--- config.mk ---
export PLATFORM = ihp-sg13g2
export DESIGN_NAME = mem_arbiter
export DESIGN_NICKNAME = d
export VERILOG_FILES = /design/src/rtl/mem_arb_pkg.sv /design/src/rtl/mem_arb_pick.sv /design/src/rtl/mem_arbiter.sv
export SDC_FILE = /design/constraint.sdc
export NUM_CORES = 1
export LEC_CHECK = 0
export BUFFER_PORTS_ARGS = -buffer_cell sg13g2_buf_1
export CORE_MARGIN = 20
export CORE_UTILIZATION = 50
export CTS_CLUSTER_DIAMETER = 80
export CTS_CLUSTER_SIZE = 6
export DETAILED_ROUTE_END_ITERATION = 8
export PLACE_DENSITY = 0.81
export SKIP_CTS_REPAIR_TIMING = 1
export SLEW_MARGIN = 25
export SYNTH_ARGS = -nofsm -noshare
export SYNTH_HDL_FRONTEND = slang
export SYNTH_SLANG_ARGS = --single-unit
export TNS_END_PERCENT = 30
--- constraint.sdc ---
create_clock -name clk -period 2 [get_ports clk]
set_clock_uncertainty 0.1 [all_clocks]
set_input_delay 0.4 -clock clk [delete_from_list [all_inputs] [get_ports clk]]
set_output_delay 0.4 -clock clk [all_outputs]
set_load 0.02 [all_outputs]
--- src/rtl/mem_arb_pkg.sv ---
// Shared types and helpers for the I/D memory arbiter.
// Holds the FSM state encoding, owner constants and the byte-lane merge used
// by partial-store read-modify-write.
package mem_arb_pkg;

   typedef enum logic [1:0] {
      ST_IDLE = 2'd0,   // no access in flight
      ST_RD   = 2'd1,   // read issued last cycle, response due now
      ST_RMW  = 2'd2    // write-back half of a partial store
   } state_e;

   // Owner / last-grant encoding
   localparam logic OWN_I = 1'b0;
   localparam logic OWN_D = 1'b1;

   // Replace the strobed byte lanes of old_w with those of new_w
   function automatic logic [31:0] byte_merge(input logic [31:0] old_w,
                                              input logic [31:0] new_w,
                                              input logic [3:0]  strb);
      logic [31:0] res;
      for (int b = 0; b < 4; b++) begin
         res[8*b +: 8] = strb[b] ? new_w[8*b +: 8] : old_w[8*b +: 8];
      end
      return res;
   endfunction

endpackage

--- src/rtl/mem_arb_pick.sv ---
// Combinational winner select between fetch (I) and data (D) requests.
// Default build: fixed priority, D beats I.
// With MEM_ARB_RR_EN defined: on a conflict the side not granted last wins.
// No grant is given while busy (RMW write-back or reset).
module mem_arb_pick
   import mem_arb_pkg::*;
(
   input  logic i_req_i,
   input  logic d_req_i,
   input  logic last_grant_i,
   input  logic busy_i,
   output logic gnt_i_o,
   output logic gnt_d_o
);

   logic d_wins;

`ifdef MEM_ARB_RR_EN
   // D wins if alone, or on conflict when I took the previous grant
   assign d_wins = d_req_i && (!i_req_i || (last_grant_i == OWN_I));
`else
   assign d_wins = d_req_i;

   // History is irrelevant under fixed priority
   logic unused_last_grant;
   assign unused_last_grant = last_grant_i;
`endif

   assign gnt_d_o = !busy_i && d_wins;
   assign gnt_i_o = !busy_i && i_req_i && !d_wins;

endmodule

--- src/rtl/mem_arbiter.sv ---
// Arbiter sharing one single-port synchronous RAM between instruction fetch
// and data load/store. One RAM access per cycle, read data one cycle later.
// Sub-word stores become a read followed by a merged whole-word write.
// Optional MEM_ARB_RR_EN selects alternating priority on conflicts.
module mem_arbiter
   import mem_arb_pkg::*;
#(
   parameter int ADDR_W = 32,
   parameter int DATA_W = 32
) (
   input  logic                clk,
   input  logic                rst_n,
   input  logic                i_req,
   input  logic [ADDR_W-1:0]   i_addr,
   output logic                i_gnt,
   output logic                i_rvalid,
   output logic [DATA_W-1:0]   i_rdata,
   input  logic                d_req,
   input  logic                d_we,
   input  logic [DATA_W/8-1:0] d_wstrb,
   input  logic [ADDR_W-1:0]   d_addr,
   input  logic [DATA_W-1:0]   d_wdata,
   output logic                d_gnt,
   output logic                d_rvalid,
   output logic [DATA_W-1:0]   d_rdata,
   output logic                m_we,
   output logic [ADDR_W-1:0]   m_addr,
   output logic [DATA_W-1:0]   m_din,
   input  logic [DATA_W-1:0]   m_dout
);

   state_e              state_q, state_d;
   logic                owner_q, owner_d;
   logic                last_grant_q, last_grant_d;
   logic [ADDR_W-3:0]   rmw_word_q;
   logic [DATA_W-1:0]   rmw_wdata_q;
   logic [DATA_W/8-1:0] rmw_strb_q;
   logic [ADDR_W-1:0]   m_addr_q;
   logic [DATA_W-1:0]   m_din_q;

   logic busy, gnt_i, gnt_d;
   logic d_full, d_null, d_part;

   // RAM is word addressed; byte offsets never reach it
   logic unused_addr_lsbs;
   assign unused_addr_lsbs = ^{i_addr[1:0], d_addr[1:0]};

   // Store classification by strobe pattern
   assign d_null = d_we && (d_wstrb == '0);
   assign d_full = d_we && (d_wstrb == '1);
   assign d_part = d_we && !d_null && !d_full;

   // Write-back cycle owns the RAM; reset gates every grant low
   assign busy = (state_q == ST_RMW) || !rst_n;

   mem_arb_pick u_pick (
      .i_req_i      (i_req),
      .d_req_i      (d_req),
      .last_grant_i (last_grant_q),
      .busy_i       (busy),
      .gnt_i_o      (gnt_i),
      .gnt_d_o      (gnt_d)
   );

   // State register with read owner and arbitration history
   always_ff @(posedge clk or negedge rst_n) begin
      if (!rst_n) begin
         state_q      <= ST_IDLE;
         owner_q      <= OWN_I;
         last_grant_q <= OWN_I;
      end else begin
         // NOTE: flops use non-blocking assignment so every register samples
         // pre-edge values regardless of block evaluation order.
         state_q      <= state_d;
         owner_q      <= owner_d;
         last_grant_q <= last_grant_d;
      end
   end

   // Next-state logic: a granted read or partial store starts a new access
   always_comb begin
      // NOTE: defaults first so every path assigns every output; otherwise a
      // latch is inferred.
      state_d      = ST_IDLE;
      owner_d      = owner_q;
      last_grant_d = last_grant_q;
      unique case (state_q)
         ST_RMW: state_d = ST_IDLE;
         default: begin
            if (gnt_i) begin
               state_d      = ST_RD;
               owner_d      = OWN_I;
               last_grant_d = OWN_I;
            end else if (gnt_d) begin
               last_grant_d = OWN_D;
               if (!d_we) begin
                  state_d = ST_RD;
                  owner_d = OWN_D;
               end else if (d_part) begin
                  state_d = ST_RMW;
               end
            end
         end
      endcase
   end

   // Output logic: handshakes, read return steering and RAM command mux
   always_comb begin
      i_gnt    = gnt_i;
      d_gnt    = gnt_d;
      i_rvalid = (state_q == ST_RD) && (owner_q == OWN_I);
      d_rvalid = (state_q == ST_RD) && (owner_q == OWN_D);
      i_rdata  = i_rvalid ? m_dout : '0;
      d_rdata  = d_rvalid ? m_dout : '0;
      m_we     = 1'b0;
      m_addr   = m_addr_q;
      m_din    = m_din_q;
      if (state_q == ST_RMW) begin
         m_we   = rst_n;
         m_addr = {rmw_word_q, 2'b00};
         m_din  = byte_merge(m_dout, rmw_wdata_q, rmw_strb_q);
      end else if (gnt_i) begin
         m_addr = {i_addr[ADDR_W-1:2], 2'b00};
      end else if (gnt_d && !d_null) begin
         m_addr = {d_addr[ADDR_W-1:2], 2'b00};
         if (d_full) begin
            m_we  = 1'b1;
            m_din = d_wdata;
         end
      end
   end

   // Held RAM bus values and the partial-store context for write-back
   always_ff @(posedge clk or negedge rst_n) begin
      if (!rst_n) begin
         // NOTE: these registers are reset too (few bits) so the RAM bus
         // reads all-zero during and right after reset.
         m_addr_q    <= '0;
         m_din_q     <= '0;
         rmw_word_q  <= '0;
         rmw_wdata_q <= '0;
         rmw_strb_q  <= '0;
      end else begin
         m_addr_q <= m_addr;
         m_din_q  <= m_din;
         if (gnt_d && d_part) begin
            rmw_word_q  <= d_addr[ADDR_W-1:2];
            rmw_wdata_q <= d_wdata;
            rmw_strb_q  <= d_wstrb;
         end
      end
   end

endmodule

==> impl_summary.log <==
[metrics] critical path buffer and inverter count: 6
[metrics] ratio of final minimum period to clock period: 100%
[metrics] cts bufs inserted: 49
[metrics] setup tns final: 0 ns
[metrics] Metal3 GRT Util: 17.0%
[metrics] Pwr Total: between 0.009 and 0.01 W
[metrics] die area: 38000 µm²
[metrics] post-placement cell area: roughly 14000 µm²
[metrics] post-route antenna net violation count: 0
[metrics] Leak: 571 nW
[metrics] result of the run: complete, but fails checks
[metrics] initial detailed-routing violation count: 299
[metrics] fraction of post-synthesis cell area in the top cell type by area: ~54%
[metrics] CORE AREA: approximately 23000 µm²
[metrics] kind of path behind the tightest hold check: in -> reg
[metrics] number of warning messages in the yosys log: 1
[metrics] number of buffers between clock root and the deepest sink: 3
[metrics] vias in the first global route: 6040
[metrics] total detailed-routing wirelength: 29.8 mm
[metrics] Area Overhead vs Synth: 38.0%
[metrics] CP dominant cell by count: sg13g2_buf_2
[metrics] Total Routing Usage GR: about a tenth
[metrics] initial antenna violation count: 0
[metrics] proportion of synthesized chip area in sequential cells: 54.3%
[metrics] area occupied by multi-input gates: 4550 µm²
[metrics] arrival time reported for the critical path endpoint: 1.50 ns
[metrics] Metal2 Use GR: 23.7%
[metrics] largest area contributor in the synthesized netlist: sg13g2_dfrbpq_1
[metrics] violations in the final reports: fanout limit
[metrics] Worst-Margin Slew: 0.243 ns
[metrics] num tapcells: 0
[metrics] top cells by area in the synthesized netlist: sg13g2_dfrbpq_1 54%, sg13g2_mux2_1 12%, sg13g2_and2_1 5.1%
[metrics] Antenna diodes: 0
[metrics] average via count per standard cell: 5.63
[metrics] fraction of final layout cells with drive strength greater than 1: between 15 and 20%
[metrics] vias: roughly 5900
[metrics] final critical-path setup slack: 0.000940 ns
[metrics] type of element launching the critical path: input port
[metrics] Slowest-stage cell, CP: sg13g2_a221oi_1
[metrics] cell class contributing the biggest share of worst-path delay: buffers and inverters
[metrics] number of max-fanout violations in the final report: 1
[metrics] TritonCTS Sinks: 133
[metrics] area of all placed cells without fillers: approximately 17000 µm²
[metrics] Slew HR: 90.3%
[metrics] Max Fclk: 0.500 GHz
[metrics] maximum number of pins on one net before global-route repair: 17
[metrics] Crit Path Category: in -> out
[metrics] worst-path cell chain: buf_16, nor4_2, a221oi_1, buf_2, buf_2, buf_8, buf_16, a221oi_1, buf_2
[metrics] flip-flop and latch count after synthesis: 133
[metrics] number of fill cells: 1037
[metrics] final setup vio count: 0
[metrics] mean instance size in the synthesized netlist: 18.5 µm²
[metrics] worst-skew pair later-pin latency: 0.36 ns
[metrics] Most Crowded Layer GR: Metal2
[metrics] drt drc: 0
[metrics] die width: 195 µm
[metrics] delay of the slowest critical-path stage: 0.21 ns
[metrics] Overflow after GRT: 0
[metrics] most common cell in the netlist: sg13g2_dfrbpq_1
[metrics] Root Buffer: sg13g2_buf_8
[metrics] number of maximum-capacitance violations: 0
[metrics] Initial Util: 51.3%
[metrics] largest voltage drop on the vdd net: 7960 µV
[metrics] first drt pass iteration count: 4
[metrics] number of top-level design ports: 270
[metrics] final max-slew violation count: 0
[metrics] unrepaired setup endpoints after global routing: yes
[metrics] post-placement worst setup slack: -0.0556 ns
[metrics] Port Buffer Count: roughly 270
[metrics] critical path fanouts, max: 8
[metrics] Post-Synthesis Net Count: 785
[metrics] commonest cells in the synthesized netlist: 133 x sg13g2_dfrbpq_1, 81 x sg13g2_mux2_1, 69 x sg13g2_inv_1
[metrics] min cycle time layout: 2.00 ns
[metrics] Storage cell area: approximately 6500 µm²
[metrics] routed wirelength normalized by instance count: 28.3 µm
[metrics] required time of the worst setup path: 1.50 ns
[metrics] count of final hold-check violations: 0
[metrics] clock tree from TritonCTS: done
[metrics] synth unique cells: 26
[metrics] number of H-tree levels: 5
[metrics] kind of end point of the critical path: output port
[metrics] vertical extent of the die: 195 µm
[metrics] global-route wire length before repair: 43.2 mm
[metrics] final weighted congestion of routability-driven global placement: a little over 0.6
[metrics] total power divided by cell area: 576 nW/µm²
[metrics] number of cells produced by synthesis: 648
[metrics] # nets final: 1186
[metrics] dominant synthesized flop cell: sg13g2_dfrbpq_1
[metrics] combined area of all synthesized cells: 12000 µm²
[metrics] DPL Wire Length: 22.8 mm
[metrics] clock slew at the register clock pins of the worst setup and hold paths: 0.02 ns
[metrics] FP Rows: 40
[metrics] Metal4 Use GR: 0.0233%
==> worst paths after layout <==
| kind | endpoint | startpoint | slack, ns | cells after the start |
|---|---|---|---|---|
| worst max-delay path | m_addr[22] | d_wstrb[0] | 0.0009 | 9 |
| worst min-delay path | rmw_strb_q[0] | d_wstrb[0] | 0.12 | 3 |
| worst max register to register | rmw_word_q[6] | state_q[0] | 0.47 | 7 |
| worst min register to register | m_addr_q[0] | m_addr_q[0] | 0.17 | 1 |
| max in group asynchronous | m_din_q[19] | rst_n | 0.67 | 5 |
| min in group asynchronous | state_q[1] | rst_n | 0.15 | 1 |
==> placed cells by master, fill, tap and decap left out, types with 2 or more instances in the layout <==
cell type,instances
sg13g2_buf_1,296
sg13g2_dfrbpq_1,131
sg13g2_mux2_1,80
sg13g2_buf_2,75
sg13g2_inv_1,72
sg13g2_and2_1,67
sg13g2_o21ai_1,58
sg13g2_nand2b_1,56
sg13g2_buf_8,46
sg13g2_a221oi_1,31
sg13g2_nand2_1,29
sg13g2_a21oi_1,26
sg13g2_a22oi_1,26
sg13g2_buf_16,22
sg13g2_buf_4,12
sg13g2_nor3_1,5
sg13g2_a21oi_2,3
sg13g2_inv_2,2
sg13g2_nand4_1,2
sg13g2_dfrbpq_2,2
==> worst min-delay path, stage by stage <==
cell,delay [ns]
sg13g2_buf_16,0.05
sg13g2_nor3_1,0.03
sg13g2_a21oi_1,0.04
==> per-stage QoR <==
step	cells	utilization [%]	hold WS (ns)
global placement	977	61.7	0.162
floorplan	648	-	0.172
finish	1052	70.8	0.120
detailed placement	977	61.7	0.164
CTS	1031	68.3	0.118
global route	1052	70.8	0.104
==> logic make-up (layout without fill, tap and decap cells) <==
logic type,count (synthesis),after routing,synth area share [%]
flops,133,133,54.3
mux,81,81,12.3
compound gates,145,145,12.8
simple gates,168,168,12.6
buf+inv,121,525,8.00
==> where the power goes <==
group          switching [W]  total [W]  internal, W
sequential          0.000159    0.00454      0.00438
combinational       0.000850    0.00165     0.000801
clock               0.000967    0.00334      0.00237
==> sequential cells by signal, summed over array words and instances, names as in the netlist <==
register,count
owner_q,1
m_din_q,32
rmw_wdata_q,32
rmw_word_q,30
m_addr_q,32
rmw_strb_q,4
state_q,2
==> layout make-up <==
class	count	share of cell area, %
inverters	69	2.29
multi-input cells	394	27.5
flip-flops and latches	133	39.4
clock buffers	49	9.08
repair buffers	402	21.6
clock inverters	5	0.164
==> metal layers <==
| metal | share of wire [%] | up-vias | wire length (µm) |
|---|---|---|---|
| Metal1 | - | 3130 | - |
| Metal2 | 51 | 2671 | 15300 |
| Metal3 | 47 | 120 | 13900 |
| Metal4 | 2.0 | 0 | 588 |
| Metal5 | 0 | - | 0 |
Note: power is estimated with default switching activity, not from simulation.
